File: config.mk
export PLATFORM = ihp-sg13g2
export DESIGN_NAME = approx_seg_adder
export DESIGN_NICKNAME = d
export VERILOG_FILES = /design/src/rtl/approx_seg_adder_pkg.sv /design/src/rtl/approx_seg_adder_seg_add.sv /design/src/rtl/approx_seg_adder.sv
export SDC_FILE = /design/constraint.sdc
export NUM_CORES = 1
export LEC_CHECK = 0
export ABC_AREA = 1
export BUFFER_PORTS_ARGS = -buffer_cell sg13g2_buf_2
export CORE_ASPECT_RATIO = 1.25
export CORE_MARGIN = 35
export CORE_UTILIZATION = 50
export DETAILED_ROUTE_END_ITERATION = 10
export GPL_TIMING_DRIVEN = 0
export PLACE_DENSITY_LB_ADDON = 0.25
export SYNTH_ARGS = -nofsm -noshare
export SYNTH_HDL_FRONTEND = slang
export SYNTH_SLANG_ARGS = --single-unit
export TNS_END_PERCENT = 100
File: constraint.sdc
create_clock -name clk -period 2.1 [get_ports clk]
set_input_delay 0.21 -clock clk [delete_from_list [all_inputs] [get_ports clk]]
set_output_delay 0.21 -clock clk [all_outputs]
set_load 0.02 [all_outputs]
File: src/rtl/approx_seg_adder_pkg.sv
// Shared types and constants for the segmented approximate adder.
package approx_seg_adder_pkg;

  typedef enum logic [1:0] {
    IDLE = 2'd0,
    EVAL = 2'd1,
    CORR = 2'd2,
    DONE = 2'd3
  } state_t;

  localparam logic MODE_APPROX = 1'b0;
  localparam logic MODE_EXACT  = 1'b1;

endpackage

File: src/rtl/approx_seg_adder_seg_add.sv
// One SEG-bit segment of the adder chain: a + b + cin with carry-out.
module seg_add #(
  parameter int unsigned SEG = 8
) (
  input  logic [SEG-1:0] a,
  input  logic [SEG-1:0] b,
  input  logic           cin,
  output logic [SEG-1:0] sum,
  output logic           cout
);

  logic [SEG:0] full;

  assign full = {1'b0, a} + {1'b0, b} + (SEG+1)'(cin);
  assign sum  = full[SEG-1:0];
  assign cout = full[SEG];

endmodule

File: src/rtl/approx_seg_adder.sv
// Segmented adder with speculative inter-segment carries, error detection
// and an optional correction pass that reuses the same segment chain.
module approx_seg_adder
  import approx_seg_adder_pkg::*;
#(
  parameter int unsigned WIDTH = 16,
  parameter int unsigned SEG   = 8,
  parameter int unsigned CNT_W = 16
) (
  input  logic             clk,
  input  logic             rst,
  input  logic             in_valid,
  output logic             in_ready,
  input  logic [WIDTH-1:0] a,
  input  logic [WIDTH-1:0] b,
  input  logic             mode,
  output logic             out_valid,
  input  logic             out_ready,
  output logic [WIDTH:0]   sum,
  output logic             err,
  output logic             corr,
  output logic [CNT_W-1:0] err_cnt
);

  localparam int unsigned NSEG = WIDTH / SEG;

  state_t           state_q, state_d;
  logic [WIDTH-1:0] a_q, b_q;
  logic             mode_q;
  logic [WIDTH-1:0] seg_sum;
  logic [NSEG-1:0]  mism;
  logic             top_cout;
  logic             err_c;
  logic             load_c;
  logic             inc_c;

  // In EVAL each segment takes the speculative carry; in CORR the same chain
  // ripples the true carries, giving the exact sum. The first segment whose
  // speculative carry-in disagrees with its neighbour's carry-out is exactly
  // the first wrong speculation, so OR-ing those disagreements yields err.
  for (genvar i = 0; i < NSEG; i++) begin : gen_seg
    logic           cin;
    logic           cout;
    logic [SEG-1:0] s;

    if (i == 0) begin : g_first
      assign cin     = 1'b0;
      assign mism[i] = 1'b0;
    end else begin : g_rest
      logic spec;
      assign spec    = a_q[i*SEG-1] & b_q[i*SEG-1];
      assign cin     = (state_q == CORR) ? gen_seg[i-1].cout : spec;
      assign mism[i] = spec ^ gen_seg[i-1].cout;
    end

    seg_add #(.SEG(SEG)) u_seg (
      .a    (a_q[i*SEG +: SEG]),
      .b    (b_q[i*SEG +: SEG]),
      .cin  (cin),
      .sum  (s),
      .cout (cout)
    );

    assign seg_sum[i*SEG +: SEG] = s;
  end

  assign top_cout = gen_seg[NSEG-1].cout;
  assign err_c    = |mism;

  // Next-state and load/increment strobes
  always_comb begin
    state_d = state_q;
    load_c  = 1'b0;
    inc_c   = 1'b0;
    case (state_q)
      IDLE: begin
        if (in_valid) state_d = EVAL;
      end
      EVAL: begin
        inc_c = err_c;
        if (mode_q == MODE_EXACT && err_c) begin
          state_d = CORR;
        end else begin
          state_d = DONE;
          load_c  = 1'b1;
        end
      end
      CORR: begin
        state_d = DONE;
        load_c  = 1'b1;
      end
      DONE: begin
        if (out_ready) state_d = IDLE;
      end
      default: state_d = IDLE;
    endcase
  end

  // State, operand capture and registered outputs
  always_ff @(posedge clk or posedge rst) begin
    if (rst) begin
      state_q   <= IDLE;
      in_ready  <= 1'b1;
      out_valid <= 1'b0;
      a_q       <= '0;
      b_q       <= '0;
      mode_q    <= MODE_APPROX;
      sum       <= '0;
      err       <= 1'b0;
      corr      <= 1'b0;
      err_cnt   <= '0;
    end else begin
      state_q   <= state_d;
      in_ready  <= (state_d == IDLE);
      out_valid <= (state_d == DONE);
      if (state_q == IDLE && in_valid) begin
        a_q    <= a;
        b_q    <= b;
        mode_q <= mode;
      end
      if (load_c) begin
        sum  <= {top_cout, seg_sum};
        err  <= (state_q == CORR) | err_c;
        corr <= (state_q == CORR);
      end
      if (inc_c && err_cnt != {CNT_W{1'b1}}) begin
        err_cnt <= err_cnt + CNT_W'(1);
      end
    end
  end

endmodule
==> results of run 1 <==
## kinds of logic (layout without fill, tap and decap cells)
logic type      Yosys count  in the layout  synth area share [%]
simple gates            121            121                  16.6
flops                    72             72                  58.1
xor+xnor                 37             37                  8.85
mux                      31             31                  9.27
buf+inv                  30            155                  3.02
compound gates           26             26                  4.10
## synthesized netlist by cell type
cell / count / area, um^2
dfrbpq_1: 72 / 3530
nand2_1: 54 / 392
mux2_1: 31 / 562
xnor2_1: 24 / 348
inv_1: 21 / 114
nand2_2: 20 / 218
nor2_1: 19 / 138
xor2_1: 13 / 189
nand3_1: 12 / 109
o21ai_1: 12 / 109
a21oi_1: 11 / 99.8
buf_1: 7 / 50.8
nor2_2: 4 / 43.5
nor2b_1: 4 / 36.3
or2_1: 4 / 36.3
nand2b_1: 3 / 27.2
a21o_1: 2 / 25.4
a21oi_2: 1 / 14.5
and2_1: 1 / 9.07
inv_2: 1 / 7.26
inv_4: 1 / 10.9
## worst register-to-register path, delay by kind of cell, from the launching register on
kind                   cells  stage delay (ns)
AO/OA/AOI/OAI              2             0.15
buffers and inverters      4             0.28
AND/OR/NAND/NOR           15             1.17
flip-flops                 1             0.21
## metrics by stage
stage / TNS (ns) / hold slack, ns / area (um^2) / worst slack [ns] / total power [W]
after detailed placement: 0 / 0.281 / 6870 / 0.102 / 0.00474
final: 0 / 0.0577 / 7380 / 0.202 / 0.00569
after floorplan: 0 / 0.279 / 6070 / 0.375 / 0.00420
after CTS: 0 / 0.0447 / 7300 / 0.0639 / 0.00570
after global routing: -0.0483 / 0.0288 / 7380 / -0.0254 / 0.00603
after global placement: -4.00 / 0.276 / 6730 / -0.0681 / 0.00463
## routing by layer
metal / track usage (%) / vias up
Metal1: - / 1323
Metal2: 12.8 / 1062
Metal3: 8.07 / 26
Metal4: 0 / 0
Metal5: 0 / -
## final cells by class
cell class | count | share of cell area, %
repair buffers | 100 | 11.7
inverters | 23 | 1.79
clock inverters | 8 | 0.590
plain buffers | 7 | 0.688
clock buffers | 17 | 5.31
multi-input cells | 215 | 32.0
flip-flops and latches | 72 | 47.9
## final timing paths
check	slack [ns]	depth (start not counted)	to	start
worst max-delay path	0.20	21	err_cnt[2]	err_cnt[1]
worst max register to register	0.20	21	err_cnt[2]	err_cnt[1]
min in group asynchronous	0.29	3	sum[12]	rst
worst min register to register	0.29	2	sum[7]	sum[7]
max in group asynchronous	1.24	5	sum[11]	rst
worst min-delay path	0.06	3	b_q[11]	b[11]
## registers in the layout, indices dropped and copies added, names as in the netlist
| register | count |
|---|---|
| state_q | 2 |
| mode_q | 1 |
| a_q | 16 |
| in_ready | 1 |
| err | 1 |
| corr | 1 |
| out_valid | 1 |
| err_cnt | 16 |
| sum | 17 |
| b_q | 16 |
## power by group
part	internal (W)	total, W	switching (W)
Sequential	0.00266	0.00289	0.000231
Combinational	0.000853	0.00185	0.000996
Clock	0.000585	0.000948	0.000363
Total	0.00410	0.00569	0.00159
## repair_timing
action	4_1_cts	5_1_grt
setup buffers	0	8
hold buffers	0	0
setup endpoints to repair	0	26
gates resized for setup	0	8
==> results.py, run 1 <==
metrics = {
    "layout": {
        "final_cell_mix": "buf_2 (73), dfrbpq_1 (68), nand2_1 (52)",
        "syn_to_final_growth_pct": 21.7,
        "finalNetCount": 473,
        "fin_util_pct": 64.0,
        "layout.area.seq_um2": 3530,
        "drive_gt1_share_pct": 28.1,
        "diodes": 0,
        "fin_cells": 442,
        "multiInputGateArea_um2": 2360,
        "final_common_cell": "buf_2",
        "num-fill-cells": 577,
    },
    "routing": {
        "wl_per_cell_um": 27.0,
        "routed_wl_mm": 11.9,
        "vias_per_cell": 5.45,
        "wl_metal3_mm": 5.36,
        "drt-metal2-wl_mm": 6.45,
        "firstDrtPassIters": 4,
        "route.detailed.drc": 0,
        "dr.first_iter.drc_count": 83,
        "vias": 2411,
        "highest_layer": "Metal4",
        "ant_nets": 0,
        "wl_metal4_um": 119,
    },
    "yosys": {
        "syn-cell-area_um2": 6070,
        "yosysSeqAreaShare_pct": 58.1,
        "syn_nets": 354,
        "yosysUniqueCellTypes": 21,
        "ys_ff_latch": 72,
        "synthCells": 317,
        "synth_warnings": 1,
        "synth_area_per_cell_um2": 19.1,
    },
    "place": {
        "gp_congestion": 0.514,
        "dp_hpwl_mm": 9.66,
        "port_buffers": 73,
        "place_inst": 409,
    },
    "critical_path": {
        "cp-start-kind": "flip-flop",
        "cpMaxStageDelayCell": "dfrbpq_1",
        "cp.arrival_ns": 2.12,
        "critPathMaxFanout": 8,
        "critPathMostFrequentCell": "nand2_2",
        "crit_buf_inv": 4,
        "worstSetupEndpointType": "flip-flop",
        "critPathKind": "reg -> reg",
        "path_cells": "nand3_1, nor2b_1, nand2_2, nor2_2, nand2_2, nor2_1, nand2_1, inv_1, nand2_2, nor2_2, nand2_2, nor2_2, inv_1, nor2_1, and2_1, a21oi_2, buf_4, inv_4, nor2b_1, a21oi_1, nor2b_1",
        "max_stage_delay_ns": 0.21,
        "cp_top_family": "simple AND/OR/NAND/NOR gates",
        "critPathRequiredTime_ns": 2.32,
    },
    "clocking": {
        "cts_tree": "built",
        "htree_levels": 4,
        "cts_inserted_buffers": 17,
        "clk_latency_ns": 0.33,
        "cts_max_path_buffers": 2,
        "cts-root-buf": "buf_4",
        "clk_pin_slew_worst_paths_ns": 0.03,
        "numClockSinks": 72,
    },
    "outcome": {
        "violations": "fanout limit",
        "status": "finished, violations left",
    },
    "sta": {
        "setup_viol": 0,
        "drv_slew": 0,
        "slew_headroom_pct": 88.8,
        "skew_ns": 0.00313,
        "finalCriticalPeriod_ns": 1.90,
        "hold_viol": 0,
        "period_share_pct": 90.4,
        "tightest_slew_ns": 0.280,
        "fmax_mhz": 527,
        "drv_fanout": 1,
    },
    "job": {
        "cap_violations": 0,
    },
    "grt": {
        "grt_overflow_total": 0,
        "grt_start_max_net_pins": 17,
        "gr-usage-all-layers_pct": 5.09,
        "antenna_found_initial": 0,
        "grt_first_pass_wirelength_mm": 17.8,
        "grt_pass1_vias": 2530,
    },
    "floorplanning": {
        "num_tap_cells": 0,
        "dieArea_um2": 32600,
        "row_count": 31,
        "core_area_um2": 11500,
        "start_util_pct": 52.6,
        "die_h_um": 193,
        "die_w_um": 169,
        "pin_count": 74,
    },
    "power_and_ir_drop": {
        "p_leak_nw": 307,
        "powerDensity_nw_per_um2": 770,
        "ir_drop_uv": 8400,
    },
    "worst_hold_path": {
        "hold_class": "in -> reg",
    },
}
Note: power is estimated with default switching activity, not from simulation.
==> run 2, diff against run 1 <==
ABC_AREA = unset   (was 1)
CORE_ASPECT_RATIO = 0.7   (was 1.25)
CORE_MARGIN = unset   (was 35)
==> run 2 against run 1 <==
Effect of this change: the run still ends with fanout limit unresolved; critical path depth shrank 11; wire length shrank 0.65%; cell count grew 2.7%; clock power grew 0.7%; first-iteration DRC count grew 73%; count of clock-buffer cells in the layout is the same; area after synthesis grew 6.2%; non-clock buffer count shrank 5; combinational power grew 10%; cell area grew 4.2%; largest power group unchanged.
==> results.py, run 2 <==
metrics = {
    "outcome": {
        "status": "finished, violations left",
        "violations": "fanout limit",
    },
    "yosys": {
        "ys_ff_latch": 72,
        "yosysSeqAreaShare_pct": 54.7,
        "synth_warnings": 1,
        "yosysMostFrequentCell": "dfrbpq_1",
        "synth_common_cells": "dfrbpq_1 (72), mux2_1 (36), nand2_1 (36), xnor2_1 (29), o21ai_1 (28)",
        "syn-cell-area_um2": 6440,
        "synth.top_cell.area_share_pct": 54.7,
        "synth_area_per_cell_um2": 19.2,
        "ys.flop_type": "dfrbpq_1",
        "ys_top_cells_by_area": "dfrbpq_1 (55%), mux2_1 (10%), xnor2_1 (6.5%)",
        "synthCells": 336,
        "yosysUniqueCellTypes": 26,
        "syn_nets": 373,
        "yosysTopAreaCell": "dfrbpq_1",
    },
    "grt": {
        "antenna_found_initial": 0,
        "gr-usage-all-layers_pct": 7.44,
        "grt_first_pass_wirelength_mm": 18.3,
        "grt_pass1_vias": 2820,
        "grt_overflow_total": 0,
        "grt_start_max_net_pins": 17,
    },
    "floorplanning": {
        "die_h_um": 130,
        "core_area_um2": 12300,
        "dieArea_um2": 22200,
        "num_tap_cells": 0,
        "row_count": 24,
        "start_util_pct": 52.5,
        "die_w_um": 171,
        "pin_count": 74,
    },
    "sta": {
        "fmax_mhz": 535,
        "hold_viol": 0,
        "finalCriticalPeriod_ns": 1.87,
        "drv_fanout": 1,
        "period_share_pct": 89.0,
        "slew_headroom_pct": 85.2,
        "drv_slew": 0,
        "skew_ns": 0.00314,
        "tightest_slew_ns": 0.372,
        "setup_viol": 0,
        "setup_tns_ns": 0,
        "rsz0062_at_grt": "false",
    },
    "critical_path": {
        "worstSetupEndpointType": "flip-flop",
        "critical_path.endpoint": "sum[2]",
        "critPathMaxFanout": 8,
        "critPathKind": "reg -> reg",
        "cp.arrival_ns": 2.07,
        "r2r-start": "b_q[4]",
        "cp-startpoint": "b_q[4]",
        "r2r_slack_ns": 0.23,
        "reg2reg_to": "sum[2]",
        "critPathRequiredTime_ns": 2.30,
        "cp-start-kind": "flip-flop",
        "reg2reg_depth": 10,
    },
    "power_and_ir_drop": {
        "powerDensity_nw_per_um2": 779,
        "p_leak_nw": 339,
        "ir_drop_uv": 11600,
    },
    "layout": {
        "final_cell_mix": "buf_2 (76), dfrbpq_1 (72), nand2_1 (36), mux2_1 (36), xnor2_1 (29)",
        "multiInputGateArea_um2": 2820,
        "syn_to_final_growth_pct": 19.3,
        "num-fill-cells": 611,
        "diodes": 0,
        "finalNetCount": 485,
        "layout.area.seq_um2": 3530,
        "fin_util_pct": 62.6,
        "design_area_um2": 7690,
        "top_register": "sum",
        "drive_gt1_share_pct": 20.5,
        "final_common_cell": "buf_2",
        "largest_reg_flops": 17,
    },
    "routing": {
        "dr.first_iter.drc_count": 144,
        "firstDrtPassIters": 4,
        "vias": 2655,
        "routed_wl_mm": 11.9,
        "ant_nets": 0,
        "wl_per_cell_um": 26.1,
        "route.detailed.drc": 0,
        "vias_per_cell": 5.85,
    },
    "place": {
        "dp_hpwl_mm": 9.36,
        "gp_congestion": 0.489,
        "port_buffers": 73,
        "placed_area_um2": 7250,
    },
    "clocking": {
        "clk_latency_ns": 0.33,
        "clk_pin_slew_worst_paths_ns": 0.03,
        "cts_inserted_buffers": 17,
        "cts_tree": "built",
        "htree_levels": 4,
        "cts-root-buf": "buf_4",
        "cts_max_path_buffers": 2,
        "numClockSinks": 72,
    },
    "job": {
        "cap_violations": 0,
    },
    "worst_hold_path": {
        "hold_class": "in -> reg",
    },
}
-- run 2: cell count changes in the layout (fill, tap and decap cells not counted), moves of 7 or more --
| cell | before | now |
|---|---|---|
| nand2_2 | 22 | 0 |
| buf_1 | 33 | 26 |
| o21ai_1 | 12 | 28 |
| and2_1 | 1 | 10 |
| nand2_1 | 52 | 36 |
| inv_1 | 29 | 14 |
-- run 2: metal layers --
metal | track usage [%] | wire, um
Metal2 | 17.2 | 6070
Metal3 | 12.9 | 5700
Metal4 | 0 | 92
Metal5 | 0 | 0
-- run 2: layout make-up --
type	count	area share (%)
repair buffers	93	10.5
multi-input cells	249	36.6
inverters	6	0.425
plain buffers	9	0.897
clock buffers	17	5.10
flip-flops and latches	72	45.9
clock inverters	8	0.566
-- run 2: kinds of logic (layout without fill, tap and decap cells) --
| group | count (synthesis) | in the layout | share of synthesized area, % |
|---|---|---|---|
| and+or+nand+nor | 120 | 120 | 16.2 |
| DFF | 72 | 72 | 54.7 |
| AOI/OAI and AO/OA | 50 | 50 | 7.65 |
| xor gates and xnor gates | 43 | 43 | 9.68 |
| muxes | 36 | 36 | 10.1 |
| buffers and inverters | 15 | 133 | 1.58 |
-- run 2: stage by stage --
stage	std cells	hold slack, ns	setup slack, ns	power, W
after floorplan	336	0.297	0.428	0.00446
after global placement	409	0.272	-0.0960	0.00495
after detailed placement	429	0.277	0.233	0.00506
after CTS	454	0.0482	0.223	0.00602
after global routing	454	0.0318	0.0240	0.00635
final	454	0.0654	0.231	0.00599
-- run 2: worst min path at each step --
stage / startpoint / endpoint / slack [ns] / cells after the start
finish: out_ready / out_valid / 0.07 / 2
global route: a[0] / a_q[0] / 0.03 / 2
CTS: b[13] / b_q[13] / 0.05 / 2
detailed placement: sum[4] / sum[4] / 0.28 / 2
global placement: sum[5] / sum[5] / 0.27 / 2
floorplan: out_ready / out_valid / 0.30 / 1
-- run 2: power breakdown --
| group | switching (W) | total, W | internal, W |
|---|---|---|---|
| Sequential | 0.000346 | 0.00300 | 0.00265 |
| Clock | 0.000370 | 0.000955 | 0.000585 |
| Combinational | 0.00104 | 0.00204 | 0.000994 |
| Total | 0.00176 | 0.00599 | 0.00423 |
-- run 2: worst max-delay path, cell delays in order, from the launching register on --
cell and delay, ns:
dfrbpq_1 0.24, xor2_1 0.17, and4_1 0.14, o21ai_1 0.06
nand4_1 0.36, nand3_1 0.11, a21oi_1 0.10, buf_2 0.11
buf_1 0.11, buf_1 0.19, o21ai_1 0.13
-- run 2: repair_timing --
| action | in CTS | in global routing |
|---|---|---|
| setup endpoints to repair | 0 | 1 |
| hold buffers | 0 | 0 |
| gates resized for setup | 0 | 1 |
| setup buffers | 0 | 0 |
==> run 3, diff against run 2 <==
RECOVER_POWER = 100   (was unset)
==> run 3 against run 2 <==
Effect of this change: the run still ends with fanout limit unresolved; sequential share of layout area up 0.42 points; count of clock-buffer cells in the layout did not move; die area unchanged; non-clock buffer count stayed put; sequential cell count is the same; combinational power fell by 2%; sequential power barely moved; worst hold slack improved by 0.00051 ns; cell area shrank 0.90%; power shrank 0.79%; utilization down 0.56 points; global-route usage did not move.
==> results.py, run 3 (synthesis results as in run 2) <==
metrics = {
    "clocking": {
        "post-cts-setup-buffers": 0,
        "numClockSinks": 72,
        "cts_max_path_buffers": 2,
        "htree_levels": 4,
        "cts-root-buf": "buf_4",
        "cts_inserted_buffers": 17,
        "cts_tree": "built",
        "clk_pin_slew_worst_paths_ns": 0.03,
        "clk_latency_ns": 0.33,
    },
    "layout": {
        "num-fill-cells": 621,
        "final_cell_mix": "dfrbpq_1 (72), buf_1 (64), buf_2 (38)",
        "layout.area.seq_um2": 3530,
        "multiInputGateArea_um2": 2820,
        "fin_util_pct": 62.1,
        "drive_gt1_share_pct": 12.1,
        "largest_reg_flops": 17,
        "syn_to_final_growth_pct": 18.2,
        "diodes": 0,
        "top_register": "sum",
        "final_common_cell": "dfrbpq_1",
        "design_area_um2": 7620,
        "finalNetCount": 485,
    },
    "place": {
        "port_buffers": 73,
        "placed_area_um2": 7250,
        "dp_hpwl_mm": 9.36,
        "gp_congestion": 0.489,
    },
    "sta": {
        "rsz0062_at_grt": "false",
        "setup_tns_ns": 0,
        "drv_fanout": 1,
        "finalCriticalPeriod_ns": 1.88,
        "skew_ns": 0.00339,
        "slew_headroom_pct": 85.0,
        "tightest_slew_ns": 0.376,
        "fmax_mhz": 533,
        "hold_viol": 0,
        "drv_slew": 0,
        "setup_viol": 0,
        "period_share_pct": 89.3,
    },
    "routing": {
        "wl_per_cell_um": 26.1,
        "routed_wl_mm": 11.8,
        "vias_per_cell": 5.88,
        "ant_nets": 0,
        "route.detailed.drc": 0,
        "dr.first_iter.drc_count": 153,
        "firstDrtPassIters": 4,
        "vias": 2670,
    },
    "critical_path": {
        "reg2reg_to": "err_cnt[7]",
        "r2r_slack_ns": 0.22,
        "critPathRequiredTime_ns": 2.31,
        "critPathMaxFanout": 8,
        "cp.arrival_ns": 2.09,
        "reg2reg_depth": 10,
        "r2r-start": "b_q[4]",
        "path_cells": "xor2_1, and4_1, o21ai_1, nand4_1, nand3_1, a21oi_1, buf_1, buf_1, nand3_1, xnor2_1",
        "cp-start-kind": "flip-flop",
        "critPathKind": "reg -> reg",
        "cpMaxStageDelayCell": "dfrbpq_1",
        "max_stage_delay_ns": 0.24,
        "worstSetupEndpointType": "flip-flop",
    },
    "grt": {
        "gr-usage-all-layers_pct": 7.44,
        "grt_first_pass_wirelength_mm": 18.3,
        "grt_overflow_total": 0,
        "grt_start_max_net_pins": 17,
        "antenna_found_initial": 0,
        "grt_pass1_vias": 2820,
    },
    "power_and_ir_drop": {
        "powerDensity_nw_per_um2": 779,
        "ir_drop_uv": 11600,
        "p_leak_nw": 339,
        "total_power_w": 0.00594,
    },
    "floorplanning": {
        "dieArea_um2": 22200,
        "core_area_um2": 12300,
        "num_tap_cells": 0,
        "start_util_pct": 52.5,
        "die_h_um": 130,
        "die_w_um": 171,
        "pin_count": 74,
        "row_count": 24,
    },
    "worst_hold_path": {
        "hold_class": "in -> reg",
        "holdPathEnd": "out_valid",
        "hold_depth": 2,
        "min_from": "out_ready",
    },
    "job": {
        "cap_violations": 0,
    },
    "outcome": {
        "violations": "fanout limit",
        "status": "finished, violations left",
    },
}
[run 3: changes by cell type in the layout (fill, tap and decap cells not counted)]
cell,before,now
buf_2,76,38
buf_1,26,64
[run 3: how the worst max path moves through the flow]
stage	from	to	slack [ns]	cells past startpoint
2_1_floorplan	rst	a_q[0]	0.43	1
3_3_place_gp	rst	sum[3]	-0.1	2
3_5_place_dp	b_q[4]	sum[15]	0.23	10
4_1_cts	b_q[4]	sum[15]	0.22	10
5_1_grt	a_q[1]	sum[13]	0.02	10
6_report	b_q[4]	err_cnt[7]	0.22	10
[run 3: area by class of cell]
class	count	area share, %
Sequential cell	72	46.3
Multi-Input combinational cell	249	37.0
Timing Repair Buffer	93	9.74
Clock buffer	17	5.14
Buffer	9	0.881
Clock inverter	8	0.571
Inverter	6	0.429
[run 3: stage by stage]
stage	hold slack, ns	setup WS, ns	std cells
after detailed placement	0.277	0.233	429
after floorplan	0.297	0.428	336
after CTS	0.0482	0.223	454
final	0.0659	0.224	454
after global routing	0.0318	0.0240	454
after global placement	0.272	-0.0960	409
[run 3: critical path, delay by kind of cell (launching register included)]
| family | cells | cell delay (ns) |
|---|---|---|
| flops | 1 | 0.24 |
| xor+xnor | 2 | 0.35 |
| buf+inv | 2 | 0.30 |
| simple gates | 4 | 0.65 |
| compound gates | 2 | 0.22 |
[run 3: power breakdown]
part	switching [W]	internal, W
Combinational	0.00104	0.000952
Sequential	0.000343	0.00265
Clock	0.000368	0.000585
[run 3: metal layers]
metal | GRT usage, % | routed length (um) | vias up
Metal1 | - | - | 1448
Metal2 | 17.2 | 5990 | 1192
Metal3 | 12.9 | 5680 | 30
Metal4 | 0 | 167 | 0
Metal5 | 0 | 0 | -
[run 3: what timing repair did]
action | 4_1_cts | 5_1_grt
endpoints found under the setup margin | 0 | 1
hold buffers | 0 | 0
gates resized for setup | 0 | 1
